$ cat config.mk
export PLATFORM = asap7
export DESIGN_NAME = boot_loader
export DESIGN_NICKNAME = d
export VERILOG_FILES = /design/src/rtl/boot_loader.sv
export SDC_FILE = /design/constraint.sdc
export NUM_CORES = 1
export LEC_CHECK = 0
export BUFFER_PORTS_ARGS = -buffer_cell BUFx2_ASAP7_75t_R
export CAP_MARGIN = 20
export CORE_MARGIN = 1.2
export CORE_UTILIZATION = 63
export CORNER = TC
export CTS_BUF_LIST = BUFx16f_ASAP7_75t_R
export DETAILED_ROUTE_END_ITERATION = 12
export PLACE_DENSITY = 0.87
export SYNTH_ARGS = -nofsm -noshare
export SYNTH_HDL_FRONTEND = slang
export SYNTH_SLANG_ARGS = --single-unit
$ cat constraint.sdc
# times in ps, capacitances in fF
create_clock -name clk -period 630 [get_ports clk]
set_input_delay 63 -clock clk [delete_from_list [all_inputs] [get_ports clk]]
set_output_delay 63 -clock clk [all_outputs]
set_load 1 [all_outputs]
$ cat src/rtl/boot_loader.sv
// Framed byte-stream image loader: packs little-endian bytes into 32-bit words,
// writes them to consecutive word addresses and releases the core on a good XOR checksum.
module boot_loader #(
  parameter int unsigned       ADDR_W     = 32,
  parameter logic [ADDR_W-1:0] START_ADDR = '0,
  parameter int unsigned       MAX_WORDS  = 256
) (
  input  logic              clk,
  input  logic              rst,
  input  logic              start,
  input  logic              byte_valid,
  input  logic [7:0]        byte_data,
  output logic              byte_ready,
  output logic              mem_write,
  output logic [ADDR_W-1:0] mem_addr,
  output logic [31:0]       mem_wdata,
  output logic              core_rst_n,
  output logic              busy,
  output logic              done,
  output logic              error
);
  localparam int unsigned WIDX_W = $clog2(MAX_WORDS + 1);

  typedef enum logic [2:0] {
    S_IDLE, S_LEN_LO, S_LEN_HI, S_DATA, S_WRITE, S_CHECK, S_DONE, S_ERR
  } state_e;

  state_e            state_q, state_d;
  logic [7:0]        len_lo_q, len_lo_d;
  logic [15:0]       len_q, len_d;
  logic [1:0]        byte_idx_q, byte_idx_d;
  logic [31:0]       word_q, word_d;
  logic [7:0]        csum_q, csum_d;
  logic [WIDX_W-1:0] word_idx_q, word_idx_d;
  logic [WIDX_W-1:0] word_idx_inc;

  logic              byte_ready_q, byte_ready_d;
  logic              mem_write_q, mem_write_d;
  logic [ADDR_W-1:0] mem_addr_q, mem_addr_d;
  logic [31:0]       mem_wdata_q, mem_wdata_d;
  logic              core_rst_n_q, core_rst_n_d;
  logic              busy_q, busy_d;
  logic              done_q, done_d;
  logic              error_q, error_d;

  logic accept;

  assign accept       = byte_valid && byte_ready_q;
  assign word_idx_inc = word_idx_q + 1'b1;

  always_comb begin
    state_d     = state_q;
    len_lo_d    = len_lo_q;
    len_d       = len_q;
    byte_idx_d  = byte_idx_q;
    word_d      = word_q;
    csum_d      = csum_q;
    word_idx_d  = word_idx_q;
    mem_write_d = 1'b0;
    mem_addr_d  = mem_addr_q;
    mem_wdata_d = mem_wdata_q;

    case (state_q)
      S_IDLE, S_DONE, S_ERR: begin
        if (start) begin
          state_d    = S_LEN_LO;
          csum_d     = '0;
          word_idx_d = '0;
          byte_idx_d = '0;
        end
      end
      S_LEN_LO: begin
        if (accept) begin
          len_lo_d = byte_data;
          state_d  = S_LEN_HI;
        end
      end
      S_LEN_HI: begin
        if (accept) begin
          len_d = {byte_data, len_lo_q};
          if (32'(len_d) > MAX_WORDS) begin
            state_d = S_ERR;
          end else if (len_d == 16'd0) begin
            state_d = S_CHECK;
          end else begin
            state_d = S_DATA;
          end
        end
      end
      S_DATA: begin
        if (accept) begin
          // Shift in from the top so byte 0 lands in [7:0] after four accepts.
          word_d     = {byte_data, word_q[31:8]};
          csum_d     = csum_q ^ byte_data;
          byte_idx_d = byte_idx_q + 2'd1;
          if (byte_idx_q == 2'd3) begin
            state_d     = S_WRITE;
            mem_write_d = 1'b1;
            mem_addr_d  = START_ADDR + ADDR_W'(word_idx_q);
            mem_wdata_d = word_d;
          end
        end
      end
      S_WRITE: begin
        word_idx_d = word_idx_inc;
        state_d    = (32'(word_idx_inc) == 32'(len_q)) ? S_CHECK : S_DATA;
      end
      S_CHECK: begin
        if (accept) begin
          state_d = (byte_data == csum_q) ? S_DONE : S_ERR;
        end
      end
      default: state_d = S_IDLE;
    endcase

    // Status outputs are a registered image of the next state.
    byte_ready_d = (state_d == S_LEN_LO) || (state_d == S_LEN_HI) ||
                   (state_d == S_DATA)   || (state_d == S_CHECK);
    busy_d       = byte_ready_d || (state_d == S_WRITE);
    done_d       = (state_d == S_DONE);
    error_d      = (state_d == S_ERR);
    core_rst_n_d = (state_d == S_DONE);
  end

  always_ff @(posedge clk or negedge rst) begin
    if (!rst) begin
      state_q      <= S_IDLE;
      len_lo_q     <= '0;
      len_q        <= '0;
      byte_idx_q   <= '0;
      word_q       <= '0;
      csum_q       <= '0;
      word_idx_q   <= '0;
      byte_ready_q <= 1'b0;
      mem_write_q  <= 1'b0;
      mem_addr_q   <= START_ADDR;
      mem_wdata_q  <= '0;
      core_rst_n_q <= 1'b0;
      busy_q       <= 1'b0;
      done_q       <= 1'b0;
      error_q      <= 1'b0;
    end else begin
      state_q      <= state_d;
      len_lo_q     <= len_lo_d;
      len_q        <= len_d;
      byte_idx_q   <= byte_idx_d;
      word_q       <= word_d;
      csum_q       <= csum_d;
      word_idx_q   <= word_idx_d;
      byte_ready_q <= byte_ready_d;
      mem_write_q  <= mem_write_d;
      mem_addr_q   <= mem_addr_d;
      mem_wdata_q  <= mem_wdata_d;
      core_rst_n_q <= core_rst_n_d;
      busy_q       <= busy_d;
      done_q       <= done_d;
      error_q      <= error_d;
    end
  end

  assign byte_ready = byte_ready_q;
  assign mem_write  = mem_write_q;
  assign mem_addr   = mem_addr_q;
  assign mem_wdata  = mem_wdata_q;
  assign core_rst_n = core_rst_n_q;
  assign busy       = busy_q;
  assign done       = done_q;
  assign error      = error_q;
endmodule

* Word level (Yosys, flattened, before mapping)
Cells that the tools add are included.
Widths: inputs -> output; s select.
** Storage, ports and cells
- Register bits :: 124
- Word-level logic and storage cells :: 75
- Input bits :: 12
** Cells by class
- Reductions and logical operators :: 16
- Bitwise operators :: 1
- Mux-type cells :: 22
- Order comparisons :: 1
- Add/subtract/negate cells :: 2
- Equal/unequal tests :: 19
** Operator list (number)
- $mux 3 :: 9
- $eq 3x3->1 const B :: 8
- $pmux 3 s6 :: 1
- $pmux 9 s2 :: 1
- $eq 9x16->1 :: 1
- $gt 16x9->1 const B :: 1
- $logic_not 16->1 :: 1
- $mux 8 :: 2
- $pmux 8 s2 :: 1
- $eq 3x2->1 const B :: 4
- $add 9x1->9 const B :: 1
- $mux 9 :: 1
- $eq 8x8->1 :: 1
- $reduce_and 2->1 :: 4
- $xor 8x8->8 :: 1
- $eq 3x1->1 const B :: 2
- $reduce_and 3->1 :: 2
- $logic_or 1x1->1 :: 4
- $mux 1 :: 4
- $mux 2 :: 2
- $ne 2x2->1 const B :: 2
- $pmux 2 s2 :: 1
- $reduce_bool 2->1 :: 2
- $logic_not 3->1 :: 1
- 4 further kinds :: 4

* Longest topological paths before layout
Gate-level depths: netlist of run 1.
- Depth in word-level cells :: 10
- Depth in mapped cells :: 9

* Worst setup path before layout of run 1
Ideal clock, no wire load.
- Path kind :: input port to flip-flop
- Start point :: in byte_data[1]
- End point :: reg busy_q, in the netlist busy
- Stages on the path :: 7
- Setup slack :: 329.9 ps
- Path buffers :: 1
- Arrival time :: 279.5 ps
- Required time :: 609.4 ps
- Cells stage by stage :: BUFx2 OR4x1 OR4x1 AO22x1 AO221x1 NOR2x1 AO221x2
** On the way
- Word-level cells in the longest chain between the ends :: 10
- Elaborated cells between the ends (all ways) :: 18
- Those cells by class :: order compare (1); eq/ne (6); mux (6); reduce/logical (5)
** Ends and longest elaborated chain
- start: declaration :: RTL line 12 : input logic [7:0] byte_data,
- parallel branches: the longest is 4 deep, another holds $gt 16x9->1
- $pmux 3 s6 (*) :: RTL line 63 : case (state_q)
- $eq 3x1->1 or $eq 3x2->1 (tied branches) :: RTL line 117 : byte_ready_d = (state_d == S_LEN_LO) || (state_d == S_LEN_HI) ||
- $logic_or 1x1->1 (2 in a row) :: RTL line 117
- $logic_or 1x1->1 :: RTL line 118 : (state_d == S_DATA) || (state_d == S_CHECK);
- $logic_or 1x1->1 (*) :: RTL line 119 : busy_d = byte_ready_d || (state_d == S_WRITE);
- named net busy_d :: RTL line 42 : logic busy_q, busy_d;
- end signal: assignment :: RTL line 155 : busy_q <= busy_d;
- end: declaration :: RTL line 42
Mark *: on every way through the listed nets, which the timed path passes.
A chain may end at the register's enable or synchronous reset.

* Worst setup path in the final report of run 1
- Start point :: reg state_q[2]
- End point :: reg mem_addr_q[3], in the netlist mem_addr[3]
** On the way
- Word-level cells in the longest chain between the ends :: 2
** Ends and longest elaborated chain
- start: declaration :: RTL line 28 : state_e state_q, state_d;
- start signal: assignment :: RTL line 143 : state_q <= state_d;
- $eq 3x2->1 :: RTL line 63
- $reduce_and 3->1 (no line)
- end signal: assignment :: RTL line 152 : mem_addr_q <= mem_addr_d;
- end: declaration :: RTL line 39 : logic [ADDR_W-1:0] mem_addr_q, mem_addr_d;
Every way passes these cells.

==> run metrics, run 1 <==
largest cells by area after synthesis DFFASRHQNx1, OA21x2, NAND2x1; Root Buffer BUFx16f; crit path launch type register; pwr/cell area 11200 nW/um^2; core box area 132 sq um; worst skew pair latency 61 ps; vias in the first global route 5098; CP max FO 69; # clock sinks 116; Tcrit/Tclk final 0.754; RSZ-0062 raised after global routing no; synthesized cell area 85.6 sq um; count leader, synth DFFASRHQNx1; Setup violations, final 0; Hold Vio Cnt, Final 0; post-cts sizing count 0; DR WL/cell 1.89 um; Mean Syn Cell Area 0.149 sq um; sequential area share after synthesis 0.514; flops & latches, synth 116; LEAKAGE 67.5 nW; CP Data Arrival Time 510 ps; share of layout cells above drive strength 1 0.297; postcts setup bufs 0; die width 14.1 um; antenna-violating nets left 0; Pins Over Slew Limit 0; DP Wirelength 1140 um; # nets final 746; # IOs 82; Num CTS Buffers 17; Layout area overhead 16.9%; 1st-pass router iterations 3; area share of the largest cell type after synthesis 0.514; Crit path required time 665 ps; Power, Total 1.12 mW; Worst-Margin Slew 246 ps; Fillers 629; Final GP Congestion 0.575; cts hold-fix bufs 0; GRT overflow 0; Peak supply drop 4.90 mV; Rows 42; Crit Path Class reg -> reg; # diodes 0; final hold slack 37.9 ps; CTS tree done; Total GRT Usage 0.101; maximum root-to-sink buffer count 2; H-tree depth 4; Max Clock Skew 7.87 ps; first-pass GRT wire length 2520 um; Finished Core Util 0.760; max frequency 2.10 GHz; post-route cell area 100 sq um; Initial DRC Count 135; effective utilization at floorplan 0.650; Post-Route WL 1570 um; total number of vias 5548; total number of yosys warnings 1; largest net degree at the start of global routing 76; Async SR Flop Fraction 1.00; # DRC 0; synthesized instance count 575; PortBufs 58; vias per cell 6.68; MaxCap Viol Count 0; top cell type by total area after synthesis DFFASRHQNx1; Clock transition at path regs 11 ps; DP Area 93.7 sq um; Main synth FF type DFFASRHQNx1; Worst setup EP type register; Max-slew headroom 0.230; total negative setup slack 0 ps; die area 198 sq um; Unique masters post-synth 37; Die H 14.1 um; r2r worst-path depth 6; Hold/Removal Path Class in -> async; top post-synthesis cells by count DFFASRHQNx1, INVx1, OA21x2, NAND2x1, BUFx2; Final min period 475 ps; run status finished, final reports clean
-- power breakdown --
| group | internal, mW | leakage [nW] | switching [mW] |
|---|---|---|---|
| sequential | 0.357 | 20.6 | 0.0798 |
| combinational | 0.214 | 37.3 | 0.179 |
| clock | 0.190 | 9.59 | 0.104 |
| total | 0.761 | 67.5 | 0.363 |
-- through the flow --
stage	cells	worst slack, ps
6_report	831	155
5_1_grt	831	146
4_1_cts	831	176
3_5_place_dp	799	180
3_3_place_gp	799	188
2_1_floorplan	712	330
-- logic make-up after synthesis --
logic type | share of synthesized area
xor gates and xnor gates | 0.0414
and+or+nand+nor | 0.159
DFF | 0.514
other | 0.00102
AOI/OAI and AO/OA | 0.191
buffers and inverters | 0.0936
-- worst max-delay path: stages, from the launching register on --
cell and delay (ps):
DFFASRHQNx1 91, INVx3 30, OR5x1 44, BUFx3 43
OR3x2 70, INVx3 79, OA21x2 51
-- cell type report --
cell class / count / area, sq um / share of cell area
clock buffers: 17 / 5.45 / 0.0545
clock inverters: 15 / 0.948 / 0.00947
inverters: 68 / 3.03 / 0.0303
multi-input cells: 330 / 33.5 / 0.335
flip-flops and latches: 116 / 44.0 / 0.439
well taps: 84 / 2.45 / 0.0245
tie cells: 139 / 6.08 / 0.0608
repair buffers: 62 / 4.59 / 0.0459
-- per-layer routing --
metal | vias to the layer above | track usage | wire, um | part of all wire
M2 | 3079 | 0.221 | 516 | 0.33
M3 | 399 | 0.205 | 808 | 0.51
M4 | 56 | 0.0381 | 198 | 0.13
M6 | 0 | 0 | 0 | 0
M7 | - | 0 | 0 | 0
M1 | 2014 | - | - | -
M5 | 0 | 0.0345 | 46 | 0.029
-- cells in the final DEF, fill, tap and decap left out, types with 2 or more instances in the layout --
| cell | n |
|---|---|
| DFFASRHQNx1 | 116 |
| TIEHIx1 | 116 |
| INVx1 | 69 |
| OA21x2 | 62 |
| BUFx2 | 57 |
| NAND2x1 | 52 |
| AO21x1 | 45 |
| AND2x2 | 36 |
| AOI21x1 | 23 |
| TIELOx1 | 23 |
| NOR2x1 | 22 |
| OAI21x1 | 19 |
| BUFx16f | 17 |
| XOR2x2 | 11 |
| XNOR2x2 | 10 |
| OR4x1 | 9 |
| AND3x1 | 9 |
| OR3x1 | 7 |
| INVx3 | 6 |
| AND4x1 | 6 |
| INVx2 | 6 |
| BUFx3 | 5 |
| OR2x2 | 3 |
| OR3x2 | 2 |
| OR5x1 | 2 |
| INVx4 | 2 |
-- flip-flops by register name, indices dropped and copies added (netlist names) --
register and flops:
mem_wdata 32, csum_q 8, error 1, busy 1, word_idx_q 9, len_q 16, done 1, byte_ready 1
mem_write 1, word_q 24, mem_addr 9, state_q 3, byte_idx_q 2, len_lo_q 8
-- path summary, 6_finish.rpt --
check                              from  slack, ps       endpoint
hold reg to reg             len_lo_q[7]         61       len_q[7]
setup / recovery             state_q[2]        155    mem_addr[3]
setup reg to reg             state_q[2]        155    mem_addr[3]
min in group clk           byte_data[5]         41      len_q[13]
hold / removal                      rst         38      len_q[13]
max in group asynchronous           rst        447  mem_wdata[13]
(Power assumes the default switching activity.)
==> inputs of run 2 (changes only) <==
--- a/config.mk
+++ b/config.mk
@@ -5,14 +5,15 @@
 export SDC_FILE = /design/constraint.sdc
 export NUM_CORES = 1
 export LEC_CHECK = 0
+export ABC_AREA = 1
 export BUFFER_PORTS_ARGS = -buffer_cell BUFx2_ASAP7_75t_R
 export CAP_MARGIN = 20
 export CORE_MARGIN = 1.2
-export CORE_UTILIZATION = 63
+export CORE_UTILIZATION = 53
 export CORNER = TC
 export CTS_BUF_LIST = BUFx16f_ASAP7_75t_R
 export DETAILED_ROUTE_END_ITERATION = 12
-export PLACE_DENSITY = 0.87
+export PLACE_DENSITY = 0.78
 export SYNTH_ARGS = -nofsm -noshare
 export SYNTH_HDL_FRONTEND = slang
 export SYNTH_SLANG_ARGS = --single-unit
==> constraint.sdc (replaced) <==
# times in ps, capacitances in fF
create_clock -name clk -period 385 [get_ports clk]
set_input_delay 38.5 -clock clk [delete_from_list [all_inputs] [get_ports clk]]
set_output_delay 38.5 -clock clk [all_outputs]
set_load 1 [all_outputs]
==> run metrics, run 2 <==
Mean Syn Cell Area 0.144 sq um (-3.2%); Layout area overhead 19.6%; first-pass GRT wire length 2500 um (-0.83%); DR WL/cell 1.74 um (-7.7%); post-cts sizing count 0 (unchanged); crit path cell chain NOR2x2 -> NAND2x2 -> NOR2x2 -> XOR2x1 -> XOR2x2 -> INVx2 -> NAND2x2 -> NOR2x1 -> AOI21x1 -> NOR2x2 -> OAI21x1; Num CTS Buffers 17 (unchanged); RSZ-0062 raised after global routing no; LEAKAGE 65.5 nW (-3.0%); PortBufs 58 (unchanged); # IOs 82 (unchanged); CP max stage cell DFFASRHQNx1; Total GRT Usage 0.0846 (-0.0167); max frequency 2.74 GHz (+30%); Clock transition at path regs 11 ps (about the same); die area 228 sq um (+15%); grt M4 use 0.0286 (-0.00949); Peak supply drop 4.75 mV (-3.1%); Crit path required time 419 ps (-247 ps); Max Clock Skew 5.29 ps (-2.58 ps); share of layout cells above drive strength 1 0.184 (-0.113); Die H 15.1 um (+7.4%); GR peak layer M2; run status finished, final reports clean; Unique masters post-synth 31 (-16%); Finished Core Util 0.650 (-0.110); largest cells by area after synthesis DFFASRHQNx1, NOR2x1, AO21x1; Async SR Flop Fraction 1.00 (unchanged); Hold/Removal Path Class in -> async; Hold Vio Cnt, Final 0 (unchanged); die width 15.1 um (+7.4%); total negative setup slack 0 ps (unchanged); worst slack at placement 22.5 ps (-157 ps); synthesized instance count 592 (+3.0%); # diodes 0 (unchanged); Final GP Congestion 0.554 (-3.6%); DP Wirelength 1110 um (-3.1%); Rows 46 (+9.5%); pwr/cell area 17700 nW/um^2 (+57%); maximum root-to-sink buffer count 2 (unchanged); Worst-Margin Slew 148 ps (-98.9 ps); flops & latches, synth 116 (unchanged); Initial DRC Count 153 (+13%); CP Data Arrival Time 398 ps (-112 ps); M3 usage 0.169 (-0.0368); Max stage delay on crit path 84 ps (-7 ps); count leader, synth DFFASRHQNx1; vias in the first global route 5109 (+0.22%); GRT M2 Usage 0.189 (-0.0324); Tcrit/Tclk final 0.948 (+0.193); MaxCap Viol Count 0 (unchanged); Post-Route WL 1520 um (-3.0%); total number of yosys warnings 1 (unchanged); Worst Slack Setup Final 20.2 ps (-135 ps); sequential area share after synthesis 0.515 (+0.00149); antenna-violating nets left 0 (unchanged); top cell type by total area after synthesis DFFASRHQNx1; synthesized cell area 85.4 sq um (-0.29%); Root Buffer BUFx16f; 1st-pass router iterations 3 (unchanged); vias per cell 6.19 (-7.3%); Crit Path Class reg -> reg; # DRC 0 (unchanged); top post-synthesis cells by count DFFASRHQNx1, NOR2x1, AO21x1, INVx1, BUFx2; Crit path top cell by count NOR2x2; Pins Over Slew Limit 0 (unchanged); Max-slew headroom 0.539 (+0.309); dpl cells 841 (+5.3%); Final min period 365 ps (-110 ps); # nets final 781 (+4.7%); core box area 157 sq um (+19%); CTS tree done; GRT overflow 0 (unchanged); Main synth FF type DFFASRHQNx1; # clock sinks 116 (unchanged); H-tree depth 4 (unchanged); area share of the largest cell type after synthesis 0.515 (+0.00149); most frequent cells in the layout DFFASRHQNx1, TIEHIx1, NOR2x1, AO21x1, INVx1; Power, Total 1.80 mW (+60%); Largest register FFs 32 (unchanged); Setup violations, final 0 (unchanged); Worst setup EP type register; effective utilization at floorplan 0.544 (-0.106); Non-Filler Instances 873 (+5.1%); largest net degree at the start of global routing 53 (-30%); crit path launch type register; Fillers 802 (+28%); CP max FO 5 (-93%); worst skew pair latency 58 ps (-3 ps); total number of vias 5405 (-2.6%)
run 2: cell types whose count changed after synthesis, moves of 10 or more:
cell     before  now
NOR2x1       22  101
AND2x2       36    4
XNOR2x2      10    0
INVx1        66   87
OA21x2       62    9
AOI21x1      23    4
AO21x1       45   90
NAND2x1      52   37
run 2: metal layers:
layer,part of all wire,wire length [um]
M2,0.36,551
M3,0.50,759
M4,0.10,159
M5,0.034,51
M6,0,0
M7,0,0
run 2: where the power goes:
part,total (mW),switching (mW),internal (mW),leakage (nW)
clock network,0.482,0.171,0.311,9.62
registers,0.678,0.123,0.555,19.6
logic,0.644,0.331,0.313,36.2
total,1.80,0.625,1.18,65.5
run 2: critical path: cells and delay by family, from the launching register on:
| family | cells | cell delay, ps |
|---|---|---|
| AOI/OAI and AO/OA | 2 | 36 |
| DFF | 1 | 84 |
| and+or+nand+nor | 6 | 138 |
| xor gates and xnor gates | 2 | 70 |
| buffers and inverters | 1 | 10 |
run 2: path summary, 6_finish.rpt:
check                              start             to  slack [ps]  cells after the start
setup / recovery           word_idx_q[1]           busy          20                     11
hold / removal                       rst   mem_wdata[4]          10                      2
setup reg to reg           word_idx_q[1]           busy          20                     11
hold reg to reg                csum_q[0]      csum_q[0]          58                      1
max in group asynchronous            rst      len_q[14]         263                      3
min in group clk            byte_data[7]  mem_wdata[31]          15                      2
run 2: kinds of logic after synthesis:
logic type / share of synthesized area
compound gates: 0.152
buf+inv: 0.0903
other cells: 0.00102
simple gates: 0.205
flops: 0.515
xor+xnor: 0.0359
run 2: area by class of cell:
type / count / area, sq um / share of cell area
sequential: 116 / 44.0 / 0.431
multi-input combinational: 335 / 33.6 / 0.329
tie: 139 / 6.08 / 0.0596
clock buffer: 17 / 5.45 / 0.0534
timing repair buffer: 69 / 5.31 / 0.0520
inverter: 91 / 4.04 / 0.0396
tap: 92 / 2.68 / 0.0263
clock inverter: 14 / 0.933 / 0.00914
run 2: what timing repair did:
| action | in CTS | in global routing |
|---|---|---|
| hold endpoints to repair | 35 | 0 |
| setup buffers | 0 | 0 |
| hold buffers | 1 | 0 |
run 2: through the flow:
stage | hold WS (ps) | area (sq um)
global placement | 57.3 | 95.6
floorplan | 17.3 | 91.4
global route | 13.0 | 102
CTS | 11.0 | 102
detailed placement | 57.8 | 95.6
finish | 9.92 | 102
